`config.mk`:
```
export PLATFORM = asap7
export DESIGN_NAME = ps2_key_receiver
export DESIGN_NICKNAME = d
export VERILOG_FILES = /design/src/rtl/ps2_pkg.sv /design/src/rtl/ps2_line_sync.sv /design/src/rtl/ps2_key_receiver.sv
export SDC_FILE = /design/constraint.sdc
export NUM_CORES = 1
export LEC_CHECK = 0
export ABC_AREA = 1
export BUFFER_PORTS_ARGS = -buffer_cell BUFx4_ASAP7_75t_R
export CAP_MARGIN = 20
export CORE_UTILIZATION = 67
export CORNER = BC
export DETAILED_ROUTE_END_ITERATION = 12
export GPL_TIMING_DRIVEN = 0
export PLACE_DENSITY_LB_ADDON = 0.12
export REMOVE_ABC_BUFFERS = 1
export SETUP_SLACK_MARGIN = 40.0
export SKIP_CTS_REPAIR_TIMING = 1
export SLEW_MARGIN = 20
export SYNTH_ARGS = -nofsm -noshare
export SYNTH_HDL_FRONTEND = slang
export SYNTH_SLANG_ARGS = --single-unit
```
`constraint.sdc`:
```
# times in ps, capacitances in fF
create_clock -name clock -period 581 [get_ports clock]
set_clock_uncertainty 5 [all_clocks]
set_input_delay 29.05 -clock clock [delete_from_list [all_inputs] [get_ports clock]]
set_output_delay 29.05 -clock clock [all_outputs]
set_load 0.5 [all_outputs]
```
`src/rtl/ps2_pkg.sv`:
```
// Shared types and scan-code tables for the PS/2 keyboard front end.
package ps2_pkg;

    typedef enum logic [1:0] {IDLE, RECV, STOP, DECODE} ps2_state_e;

    typedef logic [2:0] game_cmd_t;

    localparam game_cmd_t CMD_NONE   = 3'd0;
    localparam game_cmd_t CMD_UP     = 3'd1;
    localparam game_cmd_t CMD_DOWN   = 3'd2;
    localparam game_cmd_t CMD_LEFT   = 3'd3;
    localparam game_cmd_t CMD_RIGHT  = 3'd4;
    localparam game_cmd_t CMD_SELECT = 3'd5;
    localparam game_cmd_t CMD_HALF   = 3'd6;
    localparam game_cmd_t CMD_TURN   = 3'd7;

    localparam logic [7:0] SC_EXT = 8'hE0;
    localparam logic [7:0] SC_BRK = 8'hF0;

    typedef struct packed {
        logic      valid;
        game_cmd_t cmd;
    } cmd_map_t;

    function automatic cmd_map_t map_scancode(input logic ext, input logic [7:0] code);
        cmd_map_t m;
        m.valid = 1'b1;
        m.cmd   = CMD_NONE;
        case ({ext, code})
            {1'b0, 8'h1C}: m.cmd = CMD_LEFT;
            {1'b0, 8'h23}: m.cmd = CMD_RIGHT;
            {1'b0, 8'h1D}: m.cmd = CMD_UP;
            {1'b0, 8'h1B}: m.cmd = CMD_DOWN;
            {1'b0, 8'h3B}: m.cmd = CMD_SELECT;
            {1'b0, 8'h42}: m.cmd = CMD_HALF;
            {1'b0, 8'h29}: m.cmd = CMD_TURN;
            {1'b1, 8'h75}: m.cmd = CMD_UP;
            {1'b1, 8'h72}: m.cmd = CMD_DOWN;
            {1'b1, 8'h6B}: m.cmd = CMD_LEFT;
            {1'b1, 8'h74}: m.cmd = CMD_RIGHT;
            default:       m.valid = 1'b0;
        endcase
        return m;
    endfunction

endpackage

```
`src/rtl/ps2_line_sync.sv`:
```
// Brings the raw PS/2 clock/data lines into the system clock domain and
// produces a one-cycle strobe on each synced falling edge of the PS/2 clock.
module ps2_line_sync (
    input  logic clock,
    input  logic reset,
    input  logic ps2_clock,
    input  logic ps2_data,
    output logic fall,
    output logic data_sync
);

    logic [2:0] clk_pipe_q, clk_pipe_d;
    logic [1:0] data_pipe_q, data_pipe_d;
    logic       fall_q, fall_d;

    always_comb begin
        clk_pipe_d  = {clk_pipe_q[1:0], ps2_clock};
        data_pipe_d = {data_pipe_q[0], ps2_data};
        // Third clock stage holds the previous synced level for edge detection.
        fall_d      = clk_pipe_q[2] & ~clk_pipe_q[1];
    end

    // NOTE: sequential state is only ever written with <= in always_ff; all next-state logic lives in always_comb.
    always_ff @(posedge clock) begin
        if (reset) begin
            clk_pipe_q  <= 3'b111;
            data_pipe_q <= 2'b11;
            fall_q      <= 1'b0;
        end else begin
            clk_pipe_q  <= clk_pipe_d;
            data_pipe_q <= data_pipe_d;
            fall_q      <= fall_d;
        end
    end

    assign fall      = fall_q;
    assign data_sync = data_pipe_q[1];

endmodule

```
`src/rtl/ps2_key_receiver.sv`:
```
// PS/2 keyboard receiver: deserialises device-to-host frames, tracks E0/F0
// prefixes and turns game-key make codes into one-cycle command strobes.
module ps2_key_receiver
    import ps2_pkg::*;
#(
    parameter int TIMEOUT_CYCLES = 200000,
    parameter bit REPEAT_EN      = 1'b0,
    parameter int ERR_W          = 8
) (
    input  logic             clock,
    input  logic             reset,
    input  logic             ps2_clock,
    input  logic             ps2_data,
    output logic             cmd_valid,
    output logic [2:0]       cmd_data,
    output logic             frame_err,
    output logic [ERR_W-1:0] err_count
);

    localparam int TW = $clog2(TIMEOUT_CYCLES + 1);

    logic fall;
    logic data;

    ps2_line_sync u_sync (
        .clock     (clock),
        .reset     (reset),
        .ps2_clock (ps2_clock),
        .ps2_data  (ps2_data),
        .fall      (fall),
        .data_sync (data)
    );

    ps2_state_e       state_q, state_d;
    logic [3:0]       bit_cnt_q, bit_cnt_d;
    logic [7:0]       shift_q, shift_d;
    logic             parity_q, parity_d;
    logic [TW-1:0]    timer_q, timer_d;
    logic             ext_q, ext_d;
    logic             brk_q, brk_d;
    logic [8:0]       held_q, held_d;
    logic             cmd_valid_q, cmd_valid_d;
    game_cmd_t        cmd_data_q, cmd_data_d;
    logic             frame_err_q, frame_err_d;
    logic [ERR_W-1:0] err_count_q, err_count_d;

    cmd_map_t map_res;
    logic     timed_out;

    assign map_res   = map_scancode(ext_q, shift_q);
    assign timed_out = (timer_q == TW'(TIMEOUT_CYCLES - 1));

    always_comb begin
        // NOTE: every _d gets a default before the case so no path can infer a latch.
        state_d     = state_q;
        bit_cnt_d   = bit_cnt_q;
        shift_d     = shift_q;
        parity_d    = parity_q;
        timer_d     = timer_q;
        ext_d       = ext_q;
        brk_d       = brk_q;
        held_d      = held_q;
        cmd_valid_d = 1'b0;
        cmd_data_d  = cmd_data_q;
        frame_err_d = 1'b0;
        err_count_d = err_count_q;

        case (state_q)
            IDLE: begin
                if (fall) begin
                    if (!data) begin
                        bit_cnt_d = '0;
                        timer_d   = '0;
                        state_d   = RECV;
                    end else begin
                        frame_err_d = 1'b1;
                    end
                end
            end
            RECV: begin
                if (fall) begin
                    timer_d = '0;
                    if (bit_cnt_q == 4'd8) begin
                        parity_d = data;
                        state_d  = STOP;
                    end else begin
                        shift_d   = {data, shift_q[7:1]};
                        bit_cnt_d = bit_cnt_q + 4'd1;
                    end
                end else if (timed_out) begin
                    frame_err_d = 1'b1;
                    shift_d     = '0;
                    state_d     = IDLE;
                end else begin
                    timer_d = timer_q + 1'b1;
                end
            end
            STOP: begin
                if (fall) begin
                    // Odd parity: data byte plus parity bit must hold an odd number of ones.
                    if (data && (^{shift_q, parity_q})) begin
                        state_d = DECODE;
                    end else begin
                        frame_err_d = 1'b1;
                        state_d     = IDLE;
                    end
                end else if (timed_out) begin
                    frame_err_d = 1'b1;
                    shift_d     = '0;
                    state_d     = IDLE;
                end else begin
                    timer_d = timer_q + 1'b1;
                end
            end
            DECODE: begin
                state_d = IDLE;
                if (shift_q == SC_EXT) begin
                    ext_d = 1'b1;
                end else if (shift_q == SC_BRK) begin
                    brk_d = 1'b1;
                end else begin
                    ext_d = 1'b0;
                    brk_d = 1'b0;
                    // held_q only ever stores mapped keys, so 9'h000 doubles as "no key held".
                    if (map_res.valid) begin
                        if (brk_q) begin
                            if (held_q == {ext_q, shift_q}) held_d = '0;
                        end else if (REPEAT_EN || (held_q != {ext_q, shift_q})) begin
                            cmd_valid_d = 1'b1;
                            cmd_data_d  = map_res.cmd;
                            held_d      = {ext_q, shift_q};
                        end
                    end
                end
            end
            default: state_d = IDLE;
        endcase

        if (frame_err_d && (err_count_q != '1)) err_count_d = err_count_q + 1'b1;
    end

    always_ff @(posedge clock) begin
        if (reset) begin
            state_q     <= IDLE;
            bit_cnt_q   <= '0;
            shift_q     <= '0;
            parity_q    <= 1'b0;
            timer_q     <= '0;
            ext_q       <= 1'b0;
            brk_q       <= 1'b0;
            held_q      <= '0;
            cmd_valid_q <= 1'b0;
            cmd_data_q  <= CMD_NONE;
            frame_err_q <= 1'b0;
            err_count_q <= '0;
        end else begin
            state_q     <= state_d;
            bit_cnt_q   <= bit_cnt_d;
            shift_q     <= shift_d;
            parity_q    <= parity_d;
            timer_q     <= timer_d;
            ext_q       <= ext_d;
            brk_q       <= brk_d;
            held_q      <= held_d;
            cmd_valid_q <= cmd_valid_d;
            cmd_data_q  <= cmd_data_d;
            frame_err_q <= frame_err_d;
            err_count_q <= err_count_d;
        end
    end

    assign cmd_valid = cmd_valid_q;
    assign cmd_data  = cmd_data_q;
    assign frame_err = frame_err_q;
    assign err_count = err_count_q;

endmodule

```
`asap7_excerpts/config.mk`:
```
# Some lines of asap7/config.mk
# The design's config.mk overrides what is set with ?=.
export DONT_USE_CELLS          = *x1p*_ASAP7* *xp*_ASAP7*
export DONT_USE_CELLS          += SDF* ICG*
export IO_PLACER_H             ?= M4
export IO_PLACER_V             ?= M5
export PLACE_DENSITY ?= 0.60
export MIN_ROUTING_LAYER       ?= M2
export MIN_CLK_ROUTING_LAYER   ?= M4
export MAX_ROUTING_LAYER       ?= M7
```
`asap7_excerpts/tech.lef`:
```
# Some lines of asap7/lef/asap7_tech_1x_201209.lef
LAYER M2
  TYPE ROUTING ;
  DIRECTION HORIZONTAL ;
  WIDTH 0.018 ;
  PITCH 0.045 0.036 ;
END M2
LAYER M3
  TYPE ROUTING ;
  DIRECTION VERTICAL ;
  PITCH 0.036 ;
  WIDTH 0.018 ;
END M3
LAYER M4
  TYPE ROUTING ;
  DIRECTION HORIZONTAL ;
  PITCH 0.048 ;
  WIDTH 0.024 ;
END M4
LAYER M5
  TYPE ROUTING ;
  DIRECTION VERTICAL ;
  PITCH 0.048 ;
  WIDTH 0.024 ;
END M5
LAYER M6
  TYPE ROUTING ;
  DIRECTION HORIZONTAL ;
  PITCH 0.064 ;
  WIDTH 0.032 ;
END M6
LAYER M7
  TYPE ROUTING ;
  DIRECTION VERTICAL ;
  PITCH 0.064 ;
  WIDTH 0.032 ;
  TYPE ROUTING ;
  DIRECTION VERTICAL ;
END M7
# Some lines of asap7/lef/asap7sc7p5t_28_R_1x_220121a.lef
SITE asap7sc7p5t
  CLASS CORE ;
  SIZE 0.054 BY 0.270 ;
END asap7sc7p5t
```
`asap7_excerpts/setRC.tcl`:
```
# Some lines of asap7/setRC.tcl
# kohm/um and fF/um, for estimates until the routed wires are extracted.
set_layer_rc -layer M2 -resistance 4.62311E-02 -capacitance 1.84542E-01
set_layer_rc -layer M3 -resistance 3.63251E-02 -capacitance 1.53955E-01
set_layer_rc -layer M4 -resistance 2.03083E-02 -capacitance 1.89434E-01
set_layer_rc -layer M5 -resistance 1.93005E-02 -capacitance 1.71593E-01
set_layer_rc -layer M6 -resistance 1.18619E-02 -capacitance 1.76146E-01
set_layer_rc -layer M7 -resistance 1.25311E-02 -capacitance 1.47030E-01
set_wire_rc -signal -resistance 3.23151E-02 -capacitance 1.73323E-01
set_wire_rc -clock -resistance 5.13971E-02 -capacitance 1.44549E-01
```
`asap7_excerpts/cells.lib`:
```
/* An excerpt, not the whole library; the values are those that the flow read. Cells: for some kinds
   of gate, the type with the most total area after synthesis (run 1). It also covers part of the
   worst setup path after synthesis (run 1). Delay tables are given for some arcs of that path, cut
   to the rows and columns near its slews and loads. The other tables are samples, cut to their
   first index points. All files have the units and conditions of the first. Other cells, attributes
   and tables are omitted. */
/* asap7/lib/NLDM/asap7sc7p5t_AO_RVT_FF_nldm_211120.lib.gz */
library (asap7sc7p5t_AO_RVT_FF_nldm_211120) {
  delay_model : table_lookup;
  capacitive_load_unit (1,ff);
  leakage_power_unit : "1pW";
  time_unit : "1ps";
  voltage_unit : "1V";
  nom_temperature : 0;
  nom_voltage : 0.77;
  operating_conditions (PVT_0P77V_0C) {
    process : 1;
    temperature : 0;
    voltage : 0.77;
  }
  lu_table_template (delay_template_7x7_x1) {
    variable_1 : input_net_transition;
    variable_2 : total_output_net_capacitance;
  }
  cell (AOI21x1_ASAP7_75t_R) {
    area : 0.11664;
    pin (Y) {
      direction : output;
      function : "(!A1 * !B) + (!A2 * !B)";
      timing () {
        related_pin : "A2";
        timing_sense : negative_unate;
        timing_type : combinational;
        cell_rise (delay_template_7x7_x1) {
          index_1 ("5, 10, 20, 40");
          index_2 ("0.36, 0.72");
          values ( \
            "6.61904, 7.57595", \
            "7.76555, 8.77546", \
            "9.39493, 10.5845", \
            "11.7534, 13.1869" \
          );
        }
      }
    }
    pin (A1) {
      direction : input;
      capacitance : 1.23979;
      rise_capacitance : 1.22328;
      fall_capacitance : 1.23979;
    }
    pin (A2) {
      direction : input;
      capacitance : 1.08977;
      rise_capacitance : 1.08884;
      fall_capacitance : 1.08977;
    }
    pin (B) {
      direction : input;
      capacitance : 1.24162;
      rise_capacitance : 1.24162;
      fall_capacitance : 1.23913;
    }
  }
}
/* asap7/lib/NLDM/asap7sc7p5t_INVBUF_RVT_FF_nldm_220122.lib.gz */
library (asap7sc7p5t_INVBUF_RVT_FF_nldm_211120) {
  lu_table_template (delay_template_7x7_x1) {
    variable_1 : input_net_transition;
    variable_2 : total_output_net_capacitance;
  }
  cell (BUFx6f_ASAP7_75t_R) {
    area : 0.1458;
    pin (Y) {
      direction : output;
      function : "A";
      timing () {
        related_pin : "A";
        timing_sense : positive_unate;
        timing_type : combinational;
        cell_rise (delay_template_7x7_x1) {
          index_1 ("10, 20, 40");
          index_2 ("5.76, 11.52, 23.04");
          values ( \
            "14.4453, 17.3573, 22.7503", \
            "17.0001, 19.9247, 25.3504", \
            "20.5212, 23.5191, 28.9429" \
          );
        }
      }
    }
    pin (A) {
      direction : input;
      capacitance : 1.33316;
      rise_capacitance : 1.33316;
      fall_capacitance : 1.32962;
    }
  }
  cell (INVx3_ASAP7_75t_R) {
    area : 0.0729;
    pin (Y) {
      direction : output;
      function : "!A";
      timing () {
        related_pin : "A";
        timing_sense : negative_unate;
        timing_type : combinational;
        cell_fall (delay_template_7x7_x1) {
          index_1 ("10, 20");
          index_2 ("1.44, 2.88");
          values ( \
            "4.88319, 6.47355", \
            "6.05869, 8.23703" \
          );
        }
      }
    }
    pin (A) {
      direction : input;
      capacitance : 1.95945;
      rise_capacitance : 1.95867;
      fall_capacitance : 1.95945;
    }
  }
}
/* asap7/lib/NLDM/asap7sc7p5t_OA_RVT_FF_nldm_211120.lib.gz */
library (asap7sc7p5t_OA_RVT_FF_nldm_211120) {
  lu_table_template (delay_template_7x7_x1) {
    variable_1 : input_net_transition;
    variable_2 : total_output_net_capacitance;
  }
  cell (OAI21x1_ASAP7_75t_R) {
    area : 0.11664;
    leakage_power () {
      value : 91.5746;
    }
    pin (Y) {
      direction : output;
      function : "(!A1 * !A2) + (!B)";
      timing () {
        related_pin : "A2";
        timing_sense : negative_unate;
        timing_type : combinational;
        cell_fall (delay_template_7x7_x1) {
          index_1 ("10, 20");
          index_2 ("0.72, 1.44, 2.88");
          values ( \
            "7.03989, 8.62288, 11.5487", \
            "8.36556, 10.1542, 13.3661" \
          );
        }
      }
    }
    pin (A1) {
      direction : input;
      capacitance : 1.23921;
      rise_capacitance : 1.23921;
      fall_capacitance : 1.22492;
    }
    pin (A2) {
      direction : input;
      capacitance : 1.07892;
      rise_capacitance : 1.07761;
      fall_capacitance : 1.07892;
    }
    pin (B) {
      direction : input;
      capacitance : 1.37889;
      rise_capacitance : 1.37827;
      fall_capacitance : 1.37889;
    }
  }
}
/* asap7/lib/NLDM/asap7sc7p5t_SIMPLE_RVT_FF_nldm_211120.lib.gz */
library (asap7sc7p5t_SIMPLE_RVT_FF_nldm_250407) {
  lu_table_template (delay_template_7x7) {
    variable_1 : input_net_transition;
    variable_2 : total_output_net_capacitance;
  }
  cell (NAND2x1_ASAP7_75t_R) {
    area : 0.08748;
    cell_leakage_power : 73.0228;
    leakage_power () {
      value : 73.0228;
    }
    pin (Y) {
      direction : output;
      function : "(!A) + (!B)";
      timing () {
        related_pin : "B";
        timing_sense : negative_unate;
        timing_type : combinational;
        cell_rise (delay_template_7x7) {
          index_1 ("5, 10, 20");
          index_2 ("1.44, 2.88, 5.76");
          values ( \
            "8.31209, 12.2772, 19.9626", \
            "9.91639, 13.8902, 21.6295", \
            "12.84, 17.2648, 25.0184" \
          );
        }
      }
    }
    pin (A) {
      direction : input;
      capacitance : 1.07898;
      rise_capacitance : 1.07898;
      fall_capacitance : 1.04531;
    }
    pin (B) {
      direction : input;
      capacitance : 1.08055;
      rise_capacitance : 1.07894;
      fall_capacitance : 1.08055;
    }
  }
  cell (NOR2x1_ASAP7_75t_R) {
    area : 0.08748;
    cell_leakage_power : 45.8729;
    leakage_power () {
      value : 45.8729;
    }
    pin (Y) {
      direction : output;
      function : "(!A * !B)";
      timing () {
        related_pin : "A";
        timing_sense : negative_unate;
        timing_type : combinational;
        cell_rise (delay_template_7x7) {
          index_1 ("5, 10, 20");
          index_2 ("0.72, 1.44");
          values ( \
            "6.86443, 8.7756", \
            "8.09743, 10.0696", \
            "9.68593, 12.0373" \
          );
        }
      }
    }
    pin (A) {
      direction : input;
      capacitance : 1.08944;
      rise_capacitance : 1.05275;
      fall_capacitance : 1.08944;
    }
    pin (B) {
      direction : input;
      capacitance : 1.10419;
      rise_capacitance : 1.10419;
      fall_capacitance : 1.10223;
    }
  }
}
/* asap7/lib/NLDM/asap7sc7p5t_SEQ_RVT_FF_nldm_220123.lib */
library (asap7sc7p5t_SEQ_RVT_FF_nldm_220123) {
  lu_table_template (delay_template_7x7) {
    variable_1 : input_net_transition;
    variable_2 : total_output_net_capacitance;
  }
  power_lut_template (passive_power_template_7x1) {
    variable_1 : input_transition_time;
  }
  cell (DFFHQNx1_ASAP7_75t_R) {
    area : 0.2916;
    leakage_power () {
      value : 150.698;
    }
    pin (QN) {
      direction : output;
      function : "IQN";
      timing () {
        related_pin : "CLK";
        timing_sense : non_unate;
        timing_type : rising_edge;
        cell_rise (delay_template_7x7) {
          index_1 ("5, 10");
          index_2 ("0.72, 1.44, 2.88");
          values ( \
            "33.7549, 37.0862, 42.5329", \
            "35.3278, 38.6193, 44.0722" \
          );
        }
      }
    }
    pin (CLK) {
      direction : input;
      capacitance : 0.52201;
      rise_capacitance : 0.517449;
      fall_capacitance : 0.52201;
      internal_power () {
        when : "(!D * !QN)";
        fall_power (passive_power_template_7x1) {
          index_1 ("5, 10");
          values ( \
            "0.729938, 0.724046" \
          );
        }
      }
    }
    pin (D) {
      direction : input;
      capacitance : 0.62135;
      rise_capacitance : 0.62135;
      fall_capacitance : 0.619256;
    }
    ff (IQN,IQNN) {
      clocked_on : "CLK";
      next_state : "!D";
    }
  }
}
```
======== Cells and area after synthesis (run 1), for the excerpt's cell types ========
instances and area
  library cell                   number  area (um2)
  DFFHQNx1                       63      18.371
  NOR2x1                         65      5.686
  NAND2x1                        60      5.249
  OAI21x1                        41      4.782
  AOI21x1                        35      4.082
  BUFx6f                         6       0.875
  INVx3                          3       0.219
  types not in the excerpt (24)  240     22.774
  all cells                      513     62.038

======== Cell delays on the worst setup path before layout (run 1) ========
OpenSTA, ideal clock, no wires.
launch
  kind .................................... reg2reg
  launch clock arrival .................... 0.0 ps
arc by arc
  library cell  timing arc  edge in and out  slew at the input (ps)  output load (fF)  cell delay (ps)
  DFFHQNx1      CLK -> QN   rise -> rise     0.0                     1.33              35.1
  BUFx6f        A -> Y      rise -> rise     16.7                    8.97              17.8
  INVx3         A -> Y      rise -> fall     12.5                    2.46              6.4
  NAND2x1       B -> Y      fall -> rise     7.4                     2.16              11.0
  NOR2x1        B -> Y      rise -> fall     18.4                    2.76              14.8
  NAND3x1       A -> Y      fall -> rise     19.8                    2.70              17.6
  INVx2         A -> Y      rise -> fall     26.5                    2.18              9.2
  NOR2x1        A -> Y      fall -> rise     11.2                    1.34              10.0
  INVx1         A -> Y      rise -> fall     11.7                    1.09              7.3
  NOR2x1        A -> Y      fall -> rise     8.5                     1.22              9.1
  AOI21x1       A1 -> Y     rise -> fall     13.3                    6.91              21.3
  INVx2         A -> Y      fall -> rise     35.3                    2.41              12.9
  BUFx6f        A -> Y      rise -> rise     15.5                    10.78             18.4
  OAI21x1       A2 -> Y     rise -> fall     14.3                    1.09              8.5
  AOI21x1       A2 -> Y     fall -> rise     12.7                    0.62              9.0
end of the path
  arrival ................................. 208.3 ps
  required time ........................... 562.1 ps
  setup slack ............................. 353.8 ps

==> impl_summary.log, run 1 <==
INFO  metric synth-warning-count = 1
INFO  metric num_vias = 3954
INFO  metric synth.cell_area = 62.0 um^2
INFO  metric most_frequently_used_flop_master_after_synthesis = DFFHQNx1_ASAP7_75t_R
INFO  metric max-slew-margin-rel = 57.8%
INFO  metric final.period_utilization = 48.7%
INFO  metric timing_worst_slew_pin_value = 135 ps
INFO  metric routabilityCongestion = 0.537
INFO  metric postSynthRegisterBits = 63
INFO  metric detail_route.iter0.violations = 71
INFO  metric netlist-cell-type-count = 31
INFO  metric timing.hold.worst_path_depth = 3
INFO  metric area.growth.synth_to_final = 5.69%
INFO  metric syn-mean-instance-area = 0.121 um^2
INFO  metric routedWlPerCell = 1.56 um
INFO  metric initial_core_util = 68.7%
INFO  metric unrepaired_setup_endpoints_after_global_routing = no
INFO  metric comb_power_share = 3.6%
INFO  metric route.top_layer_used = M5
INFO  metric grt_use_total = 8.88%
INFO  metric critical_path_class = register to register
INFO  metric post-synth-top-area-cell = DFFHQNx1_ASAP7_75t_R
INFO  metric achievable-frequency = 3530 MHz
INFO  metric switchingPower = 0.0690 mW
INFO  metric finalSetupViolations = 0
INFO  metric place.detailed.hpwl = 707 um
INFO  metric worstRegToRegCells = 10
INFO  metric antenna-diode-count = 0
INFO  metric design.die.area = 135 um^2
INFO  metric async_reset_ff_share = 0%
INFO  metric final_core_utilization = 72.6%
INFO  metric final_layout_size_suffix_gt1_share = 20.8%
INFO  metric critical_path_capture_point_type = register
INFO  metric internal-power = 0.233 mW
INFO  metric power.leakage = 41.6 nW
INFO  metric num-fill-cells = 499
INFO  metric hold_viol = 0
INFO  metric grt_pass1_wl = 1600 um
INFO  metric coreArea = 90.3 um^2
INFO  metric detail_route.vias_per_cell = 6.61
INFO  metric m2Wirelength = 386 um
INFO  metric power_switching_share = 22.9%
INFO  metric tritoncts = built
INFO  metric worst_ep_arrival_time = 316 ps
INFO  metric die_height = 11.6 um
INFO  metric p_clk_share = 42.2%
INFO  metric ir_drop = 0.00193 V
INFO  metric clk_pin_slew_worst_paths = 23 ps
INFO  metric synth_seq_area_share = 29.6%
INFO  metric finalNetCount = 527
INFO  metric post_synth_inst_count = 513
INFO  metric ys_top_cells_by_area = DFFHQNx1_ASAP7_75t_R, NOR2x1_ASAP7_75t_R, NAND2x1_ASAP7_75t_R
INFO  metric synth_largest_type_area_fraction = 29.6%
INFO  metric clock_tree.buffer_depth = 2
INFO  metric post-synth-top-count-cell = INVx1_ASAP7_75t_R
INFO  metric core.rowCount = 35
INFO  metric drc = 0
INFO  metric max_capacitance_violation_count = 0
INFO  metric port_buffers = 16
INFO  metric m3_wirelength = 470 um
INFO  metric seq_power_share = 54.3%
INFO  metric crit_required = 614 ps
INFO  metric timing.final.crit_period = 283 ps
INFO  metric critPathMaxFanout = 11
INFO  metric slew_violations = 0
INFO  metric dr_wl_m4 = 51 um
INFO  metric overflow = 0
INFO  metric drt-total-wl = 930 um
INFO  metric detail_route.first_pass.iterations = 4
INFO  metric grt_start_max_net_pins = 30
INFO  metric die_x = 11.6 um
INFO  metric number_of_routed_nets_with_antenna_violations = 0
INFO  metric timing.setup.tns = 0 ps
INFO  metric clk_latency = 46 ps
INFO  metric number_of_global_route_vias_before_repair = 3745
INFO  metric pwr_density_cell = 4600 nW/um^2
INFO  metric ctsHtreeMaxLevel = 3
INFO  metric min-delay-path-class = input port to register
INFO  metric cts-buffers-inserted = 9
INFO  metric synthTopCellsByCount = INVx1_ASAP7_75t_R, NOR2x1_ASAP7_75t_R, DFFHQNx1_ASAP7_75t_R
INFO  metric status = finished, final reports clean
INFO  metric design.portCount = 17
INFO  metric cp-start-kind = register
INFO  metric clkSinkCount = 63
INFO  metric clock-root-buffer = BUFx2_ASAP7_75t_R
INFO  metric hold_ws = 8.14 ps
[layout by cell type (no fill, tap or decap), drive strengths merged]
cell type,n
AND5,1
OAI21,41
INV,82
AOI21,35
NAND3,26
DFFHQN,63
OR2,2
AOI211,2
AND4,9
NOR2,68
AND2,17
OA211,5
OR4,3
AND3,21
OA21,8
XOR2,13
NAND2,62
NOR3,2
BUF,34
XNOR2,13
AO21,21
[power groups by stage]
stage / Clock [mW] / Combinational (mW) / Sequential, mW
global route: 0.134 / 0.0113 / 0.164
CTS: 0.129 / 0.0105 / 0.164
floorplan: 0 / 0.00664 / 0.170
global placement: 0 / 0.0104 / 0.170
detailed placement: 0 / 0.0105 / 0.170
finish: 0.127 / 0.0108 / 0.164
[cells by family (layout without fill, tap and decap cells)]
group / count (synthesis) / after routing / share of synthesized area, %
buffers and inverters: 101 / 116 / 9.66
AND/OR/NAND/NOR: 211 / 211 / 33.8
AO/OA/AOI/OAI: 112 / 112 / 20.1
XOR/XNOR: 26 / 26 / 6.79
flip-flops: 63 / 63 / 29.6
[sequential cells by signal (all words and copies together), names as in the netlist]
name,count
bit_cnt_q,4
brk_q,1
cmd_data,3
cmd_valid,1
err_count,8
ext_q,1
frame_err,1
held_q,9
parity_q,1
shift_q,8
state_q,2
timer_q,18
u_sync.clk_pipe_q,3
u_sync.data_pipe_q,2
u_sync.fall,1
[per-layer routing]
metal	vias up	GRT usage (%)
M7	-	0
M6	0	0
M5	0	2.85
M4	21	1.95
M3	142	18.4
M2	2140	19.9
M1	1651	-
[critical path, cell delays in order (launching register included)]
cell                  delay (ps)
DFFHQNx1_ASAP7_75t_R          62
INVx2_ASAP7_75t_R             14
NOR2x1_ASAP7_75t_R            19
AO21x1_ASAP7_75t_R            17
NOR2x1_ASAP7_75t_R            34
NAND3x1_ASAP7_75t_R           36
NOR2x1_ASAP7_75t_R            13
NAND2x1_ASAP7_75t_R           23
NOR2x1_ASAP7_75t_R            13
NAND2x1_ASAP7_75t_R           15
AND3x1_ASAP7_75t_R            20
[per-stage QoR]
stage | power, mW | instances | area (um^2) | setup slack [ps]
6_report | 0.302 | 598 | 65.6 | 298
4_1_cts | 0.303 | 596 | 65.4 | 300
3_5_place_dp | 0.181 | 580 | 63.7 | 298
3_3_place_gp | 0.181 | 579 | 63.5 | 269
2_1_floorplan | 0.177 | 493 | 59.9 | 297
5_1_grt | 0.309 | 598 | 65.6 | 286
[final timing paths]
path	endpoint	slack, ps	start
hold / removal	u_sync.data_pipe_q[0]	8	ps2_data
hold reg to reg	u_sync.data_pipe_q[1]	24	u_sync.data_pipe_q[0]
setup reg to reg	timer_q[15]	298	state_q[0]
setup / recovery	timer_q[15]	298	state_q[0]
[layout make-up]
class / instances / area (um^2) / share of cell area, %
sequential: 63 / 18.4 / 28.0
clock inverter: 1 / 0.0729 / 0.111
inverter: 81 / 3.82 / 5.83
clock buffer: 15 / 1.66 / 2.54
timing repair buffer: 19 / 1.92 / 2.94
multi-input combinational: 349 / 37.7 / 57.5
tap: 70 / 2.04 / 3.11
Power figures use the tool's default switching activity.
==> run 2: changes to the inputs <==
--- a/config.mk
+++ b/config.mk
@@ -8,7 +8,7 @@
 export ABC_AREA = 1
 export BUFFER_PORTS_ARGS = -buffer_cell BUFx4_ASAP7_75t_R
 export CAP_MARGIN = 20
-export CORE_UTILIZATION = 67
+export CORE_UTILIZATION = 62
 export CORNER = BC
 export DETAILED_ROUTE_END_ITERATION = 12
 export GPL_TIMING_DRIVEN = 0
==> constraint.sdc (replaced) <==
# times in ps, capacitances in fF
create_clock -name clock -period 270 [get_ports clock]
set_clock_uncertainty 5 [all_clocks]
set_input_delay 13.5 -clock clock [delete_from_list [all_inputs] [get_ports clock]]
set_output_delay 13.5 -clock clock [all_outputs]
set_load 0.5 [all_outputs]
==> run 2 against run 1 <==
  * Critical path depth fell by 1
  * First-iteration DRC count fell by 4.2%
  * Combinational power rose to 2.8 times the previous value
  * Power rose by 120%
  * Critical endpoint is now err_count[5]
  * Largest cell class unchanged
  * Largest power group unchanged
==> impl_summary.log, run 2 (synthesis results as in run 1) <==
INFO  metric final.period_utilization = 87.2% (+38 points)
INFO  metric num_vias = 4228 (+6.9%)
INFO  metric hold_viol = 0 (unchanged)
INFO  metric overflow = 0 (unchanged)
INFO  metric finalSetupViolations = 0 (unchanged)
INFO  metric drt-total-wl = 1050 um (+13%)
INFO  metric crit_required = 298 ps (-316 ps)
INFO  metric tritoncts = built
INFO  metric detail_route.first_pass.iterations = 3 (-1)
INFO  metric clock-root-buffer = BUFx2_ASAP7_75t_R
INFO  metric clkSinkCount = 63 (unchanged)
INFO  metric slew_violations = 0 (unchanged)
INFO  metric max-slew-margin-rel = 60.4% (+2.6 points)
INFO  metric clock_tree.buffer_depth = 2 (unchanged)
INFO  metric min-delay-path-class = input port to register
INFO  metric detail_route.iter0.violations = 68 (-4.2%)
INFO  metric die_x = 12.0 um (+3.3%)
INFO  metric antenna-diode-count = 0 (unchanged)
INFO  metric timing_worst_slew_pin_value = 127 ps (-8.34 ps)
INFO  metric design.portCount = 17 (unchanged)
INFO  metric max_capacitance_violation_count = 0 (unchanged)
INFO  metric critical_path_class = register to register
INFO  metric clk_pin_slew_worst_paths = 24 ps (about the same)
INFO  metric detail_route.vias_per_cell = 6.35 (-4.0%)
INFO  metric worst_ep_arrival_time = 264 ps (-53 ps)
INFO  metric clk_latency = 46 ps (about the same)
INFO  metric registers.top_by_ff_count = timer_q
INFO  metric port_buffers = 16 (unchanged)
INFO  metric drc = 0 (unchanged)
INFO  metric timing.final.crit_period = 235 ps (-47.8 ps)
INFO  metric grt_use_total = 8.24% (-0.64 points)
INFO  metric mostFrequentLayoutCells = INVx1_ASAP7_75t_R, NOR2x1_ASAP7_75t_R, NAND2x1_ASAP7_75t_R, DFFHQNx1_ASAP7_75t_R, BUFx3_ASAP7_75t_R
INFO  metric grt_start_max_net_pins = 30 (unchanged)
INFO  metric critical_path_capture_point_type = register
INFO  metric place.detailed.hpwl = 717 um (+1.4%)
INFO  metric ctsHtreeMaxLevel = 3 (unchanged)
INFO  metric coreArea = 96.6 um^2 (+6.9%)
INFO  metric grt_pass1_wl = 1600 um (unchanged)
INFO  metric num-fill-cells = 493 (-1.2%)
INFO  metric power.leakage = 52.3 nW (+26%)
INFO  metric layout.cells.most_common = INVx1_ASAP7_75t_R
INFO  metric ir_drop = 0.00330 V (+71%)
INFO  metric core.rowCount = 36 (+2.9%)
INFO  metric area.growth.synth_to_final = 17.3%
INFO  metric status = finished, final reports clean
INFO  metric finalNetCount = 594 (+13%)
INFO  metric critPathMaxFanout = 5 (-6)
INFO  metric hold_ws = 10.4 ps (+2.26 ps)
INFO  metric routedWlPerCell = 1.58 um (+1.5%)
INFO  metric multi_input_comb_area = 38.5 um^2 (+2.2%)
INFO  metric largest_registers = timer_q: 18 flops, held_q: 9 flops
INFO  metric final_layout_size_suffix_gt1_share = 33.8% (+13 points)
INFO  metric unrepaired_setup_endpoints_after_global_routing = yes
INFO  metric number_of_routed_nets_with_antenna_violations = 0 (unchanged)
INFO  metric timing.setup.tns = 0 ps (unchanged)
INFO  metric cts-buffers-inserted = 9 (unchanged)
INFO  metric sequential_cell_area_in_the_final_layout = 18.5 um^2 (+0.87%)
INFO  metric achievable-frequency = 4250 MHz (+20%)
INFO  metric cp-start-kind = register
INFO  metric die_height = 12.0 um (+3.3%)
INFO  metric number_of_global_route_vias_before_repair = 3758 (+0.35%)
INFO  metric placedCellCount = 582 (+0.34%)
INFO  metric routabilityCongestion = 0.547 (+2.0%)
INFO  metric pwr_density_cell = 8930 nW/um^2 (+94%)
INFO  metric design.die.area = 144 um^2 (+6.7%)
INFO  metric largest_reg_flops = 18 (unchanged)
INFO  metric initial_core_util = 64.2% (-4.4 points)
INFO  metric layout.cells.non_filler = 666 (+11%)
## run 2: changes by cell type in the layout (fill, tap and decap cells not counted), sizes merged
cell	delta
BUF	+64
NOR2	+1
INV	+1
## run 2: stage by stage
stage	total power, mW	area (um^2)	setup slack, ps	util, %
after global routing	0.664	72.7	28.9	75.3
after floorplan	0.381	59.9	-14.1	-
after CTS	0.643	65.4	-13.4	67.7
after global placement	0.389	63.6	-41.6	65.9
after detailed placement	0.389	63.7	-14.7	66.0
final	0.649	72.7	34.6	75.3
## run 2: critical path, stage by stage, from the launching register on
cell and delay [ps]:
DFFHQNx2_ASAP7_75t_R 56, BUFx6f_ASAP7_75t_R 19, XOR2x2_ASAP7_75t_R 26, XOR2x2_ASAP7_75t_R 30, XOR2x2_ASAP7_75t_R 21, OAI21x1_ASAP7_75t_R 9, OAI21x1_ASAP7_75t_R 9, AOI21x1_ASAP7_75t_R 23
NAND2x1_ASAP7_75t_R 11, AOI21x1_ASAP7_75t_R 10
## run 2: where the power goes
group / leakage (nW) / internal (mW) / total (mW) / switching, mW
clock: 1.30 / 0.138 / 0.268 / 0.129
sequential: 10.7 / 0.351 / 0.352 / 0.00125
combinational: 40.3 / 0.0116 / 0.0297 / 0.0180
total: 52.3 / 0.501 / 0.649 / 0.149
## run 2: area by class of cell
class,instances,share of cell area (%)
clock buffers,14,2.18
clock inverters,1,0.100
inverters,81,5.41
multi-input cells,350,52.9
flip-flops and latches,63,25.5
well taps,72,2.89
repair buffers,84,10.9
repair inverters,1,0.0802
## run 2: per-layer routing
metal	track usage [%]	routed length, um
M2	18.8	429
M3	16.5	544
M4	2.72	66
M5	2.10	11
M6	0	0
M7	0	0
## run 2: final timing paths
check,start,end,slack [ps],cells past startpoint
min,reset,bit_cnt_q[1],10,5
max reg2reg,shift_q[4],err_count[5],35,9
min reg2reg,u_sync.clk_pipe_q[0],u_sync.clk_pipe_q[1],25,1
max,shift_q[4],err_count[5],35,9
==> run 3: changes to the inputs <==
--- a/config.mk
+++ b/config.mk
@@ -5,7 +5,6 @@
 export SDC_FILE = /design/constraint.sdc
 export NUM_CORES = 1
 export LEC_CHECK = 0
-export ABC_AREA = 1
 export BUFFER_PORTS_ARGS = -buffer_cell BUFx4_ASAP7_75t_R
 export CAP_MARGIN = 20
 export CORE_UTILIZATION = 62
==> run 3 against run 2 <==
  * Maximum frequency decreased by 7.1%
  * Critical path depth decreased by 1
  * Synthesized cell count decreased by 24%
  * Power decreased by 2.9%
==> impl_summary.log, run 3 <==
INFO  metric compound_cell_area_share_of_the_yosys_netlist = 18.6% (-1.5 points)
INFO  metric detail_route.first_pass.iterations = 4 (+1)
INFO  metric sequential_cell_area_in_the_final_layout = 18.5 um^2 (about the same)
INFO  metric place.detailed.hpwl = 565 um (-21%)
INFO  metric layout.cells.most_common = BUFx3_ASAP7_75t_R
INFO  metric grt_start_max_net_pins = 37 (+23%)
INFO  metric number_of_global_route_vias_before_repair = 3043 (-19%)
INFO  metric cp_slowest_cell = DFFHQNx2_ASAP7_75t_R
INFO  metric design_power_total = 0.630 mW (-2.9%)
INFO  metric unrepaired_setup_endpoints_after_global_routing = yes
INFO  metric largest_reg_flops = 18 (unchanged)
INFO  metric drc = 0 (unchanged)
INFO  metric timing_worst_slew_pin_value = 220 ps (+93.0 ps)
INFO  metric max_capacitance_violation_count = 0 (unchanged)
INFO  metric coreArea = 80.8 um^2 (-16%)
INFO  metric synth.cell_area = 51.6 um^2 (-17%)
INFO  metric critical_path_capture_point_type = register
INFO  metric power.leakage = 45.6 nW (-13%)
INFO  metric finalNetCount = 468 (-21%)
INFO  metric synth_adder_area_share = 0% (unchanged)
INFO  metric postSynthRegisterBits = 63 (unchanged)
INFO  metric syn-mean-instance-area = 0.133 um^2 (+10%)
INFO  metric p_clk_share = 40.8% (-0.4 points)
INFO  metric clock_tree.buffer_depth = 2 (unchanged)
INFO  metric slowest_stage_delay_on_critical_path = 63 ps (+7 ps)
INFO  metric design.die.area = 124 um^2 (-14%)
INFO  metric most_frequently_used_flop_master_after_synthesis = DFFHQNx1_ASAP7_75t_R
INFO  metric slew_violations = 0 (unchanged)
INFO  metric pwr_density_cell = 10400 nW/um^2 (+16%)
INFO  metric number_of_routed_nets_with_antenna_violations = 0 (unchanged)
INFO  metric post-synth-top-area-cell = DFFHQNx1_ASAP7_75t_R
INFO  metric final_layout_size_suffix_gt1_share = 45.4% (+12 points)
INFO  metric clock-root-buffer = BUFx2_ASAP7_75t_R
INFO  metric routedWlPerCell = 1.81 um (+15%)
INFO  metric routabilityCongestion = 0.518 (-5.4%)
INFO  metric achievable-frequency = 3950 MHz (-7.1%)
INFO  metric area.growth.synth_to_final = 17.7%
INFO  metric core.rowCount = 33 (-8.3%)
INFO  metric min-delay-path-class = input port to register
INFO  metric main_combinational_cell_family_by_area_after_synthesis = simple AND/OR/NAND/NOR gates
INFO  metric die_x = 11.1 um (-7.3%)
INFO  metric num_vias = 3830 (-9.4%)
INFO  metric power_switching_share = 22.9% (about the same)
INFO  metric worst_path_buf_inv = 1 (unchanged)
INFO  metric ctsHtreeMaxLevel = 3 (unchanged)
INFO  metric switchingPower = 0.144 mW (-3.0%)
INFO  metric post_synth_and_or_nand_nor_area_fraction = 29.2% (-4.7 points)
INFO  metric clkSinkCount = 63 (unchanged)
INFO  metric timing.final.crit_period = 253 ps (+17.9 ps)
INFO  metric dr_wl_m4 = 82 um (+24%)
INFO  metric clk_latency = 45 ps (about the same)
INFO  metric finalSetupViolations = 0 (unchanged)
INFO  metric grt_use_total = 8.29% (+0.045 points)
INFO  metric die_height = 11.1 um (-7.3%)
INFO  metric mostFrequentLayoutCells = BUFx3_ASAP7_75t_R, DFFHQNx1_ASAP7_75t_R, INVx1_ASAP7_75t_R, AND3x1_ASAP7_75t_R, BUFx2_ASAP7_75t_R
INFO  metric timing.critical_path.max_delay_family = simple AND/OR/NAND/NOR gates
INFO  metric layout.cell_area.non_filler = 60.8 um^2 (-16%)
INFO  metric antenna-diode-count = 0 (unchanged)
INFO  metric m2Wirelength = 350 um (-18%)
INFO  metric critical_path_class = register to register
INFO  metric design.portCount = 17 (unchanged)
INFO  metric m3_wirelength = 517 um (-5.0%)
INFO  metric detail_route.vias_per_cell = 7.16 (+13%)
INFO  metric final.period_utilization = 93.8% (+6.6 points)
INFO  metric ordered_list_of_cells_on_the_worst_path = NOR3x2 -> AND3x1 -> AO32x1 -> AO22x2 -> OR4x2 -> AND3x4 -> OR3x1 -> INVx2
INFO  metric max-slew-margin-rel = 31.3% (-29 points)
INFO  metric cp-start-kind = register
INFO  metric multi_input_comb_area = 28.9 um^2 (-25%)
INFO  metric comb_power_share = 3.4% (-1.2 points)
INFO  metric seq_power_share = 55.9% (+1.7 points)
INFO  metric post-synth-top-count-cell = DFFHQNx1_ASAP7_75t_R
INFO  metric ir_drop = 0.00305 V (-7.5%)
INFO  metric post_synth_inst_count = 388 (-24%)
INFO  metric critPathMaxFanout = 8 (+3)
INFO  metric drt-total-wl = 971 um (-7.6%)
INFO  metric grt_pass1_wl = 1350 um (-15%)
INFO  metric synth_seq_area_share = 35.6% (+6.0 points)
INFO  metric synthTopCellsByCount = DFFHQNx1_ASAP7_75t_R, INVx1_ASAP7_75t_R, AND3x1_ASAP7_75t_R
INFO  metric largest_registers = timer_q: 18 flops, held_q: 9 flops
INFO  metric internal-power = 0.486 mW (-2.9%)
INFO  metric initial_core_util = 63.9% (-0.35 points)
INFO  metric port_buffers = 16 (unchanged)
INFO  metric synth_largest_type_area_fraction = 35.6% (+6.0 points)
INFO  metric detail_route.iter0.violations = 75 (+10%)
INFO  metric overflow = 0 (unchanged)
INFO  metric async_reset_ff_share = 0% (unchanged)
INFO  metric crit_required = 302 ps (+4 ps)
INFO  metric dpl-instance-area = 52.2 um^2 (-18%)
INFO  metric netlist-cell-type-count = 39 (+26%)
INFO  metric worst_ep_arrival_time = 285 ps (+22 ps)
INFO  metric synth_xor_area_share = 7.23% (+0.44 points)
INFO  metric status = finished, final reports clean
INFO  metric registers.top_by_ff_count = timer_q
INFO  metric ys_top_cells_by_area = DFFHQNx1_ASAP7_75t_R, OAI22x1_ASAP7_75t_R, AND3x1_ASAP7_75t_R
INFO  metric hold_viol = 0 (unchanged)
INFO  metric synth-warning-count = 1 (unchanged)
INFO  metric num-fill-cells = 431 (-13%)
INFO  metric tritoncts = built
INFO  metric clk_pin_slew_worst_paths = 25 ps (about the same)
INFO  metric cts-buffers-inserted = 9 (unchanged)
-- run 3: cell count changes after synthesis, sizes merged, moves of 6 or more --
cell   previous run  this run
BUF              20        26
OAI21            41        14
OR2               2        11
OR3               0        22
OAI22             0        17
AND3             21        32
NAND3            26         0
OR4               3        15
AND2             17        26
NOR2             68        10
AOI21            35        10
NAND2            62        22
INV              81        40
-- run 3: worst paths after layout --
check / cells after the start / end / slack, ps / start
setup reg to reg: 8 / held_q[7] / 17 / shift_q[5]
hold reg to reg: 1 / u_sync.clk_pipe_q[2] / 25 / u_sync.clk_pipe_q[1]
hold / removal: 5 / cmd_data[1] / 11 / reset
setup / recovery: 8 / held_q[7] / 17 / shift_q[5]
-- run 3: kinds of logic after synthesis --
family,Yosys count
DFF,63
AOI/OAI and AO/OA,81
and+or+nand+nor,155
buffers and inverters,66
xor gates and xnor gates,23
-- run 3: layout make-up --
cell class | count | area share (%)
well taps | 66 | 3.17
flip-flops and latches | 63 | 30.5
inverters | 40 | 3.05
clock buffers | 15 | 2.54
clock inverters | 1 | 0.120
repair buffers | 89 | 13.1
multi-input cells | 261 | 47.5
-- run 3: power groups by stage --
| stage | Combinational [mW] | Sequential [mW] | Clock [mW] |
|---|---|---|---|
| after floorplan | 0.0104 | 0.367 | 0 |
| after global placement | 0.0158 | 0.367 | 0 |
| after detailed placement | 0.0158 | 0.367 | 0 |
| after CTS | 0.0159 | 0.352 | 0.257 |
| after global routing | 0.0220 | 0.352 | 0.266 |
| final | 0.0211 | 0.352 | 0.257 |
-- run 3: tightest hold or removal path, stage by stage --
cell and delay (ps):
BUFx2_ASAP7_75t_R 10, BUFx2_ASAP7_75t_R 11, BUFx4_ASAP7_75t_R 21, OR3x1_ASAP7_75t_R 13
INVx1_ASAP7_75t_R 5
-- run 3: per-layer routing --
| layer | share of wire, % | track usage, % | up-vias |
|---|---|---|---|
| M4 | 8.4 | 2.48 | 26 |
| M5 | 2.2 | 2.14 | 0 |
| M6 | 0 | 0 | 0 |
| M7 | 0 | 0 | - |
| M2 | 36 | 18.1 | 2080 |
| M3 | 53 | 17.3 | 228 |
| M1 | - | - | 1496 |
-- run 3: per-stage QoR --
stage	setup slack [ps]	util (%)	std cells	hold WS (ps)	setup TNS, ps
CTS	-32.1	66.5	460	-20.4	-328
floorplan	-7.58	-	362	3.23	-52.8
finish	16.7	75.2	535	11.0	0
global placement	-28.8	64.5	444	25.5	-308
global route	13.7	75.2	535	11.9	0
detailed placement	-30.7	64.5	444	25.6	-339
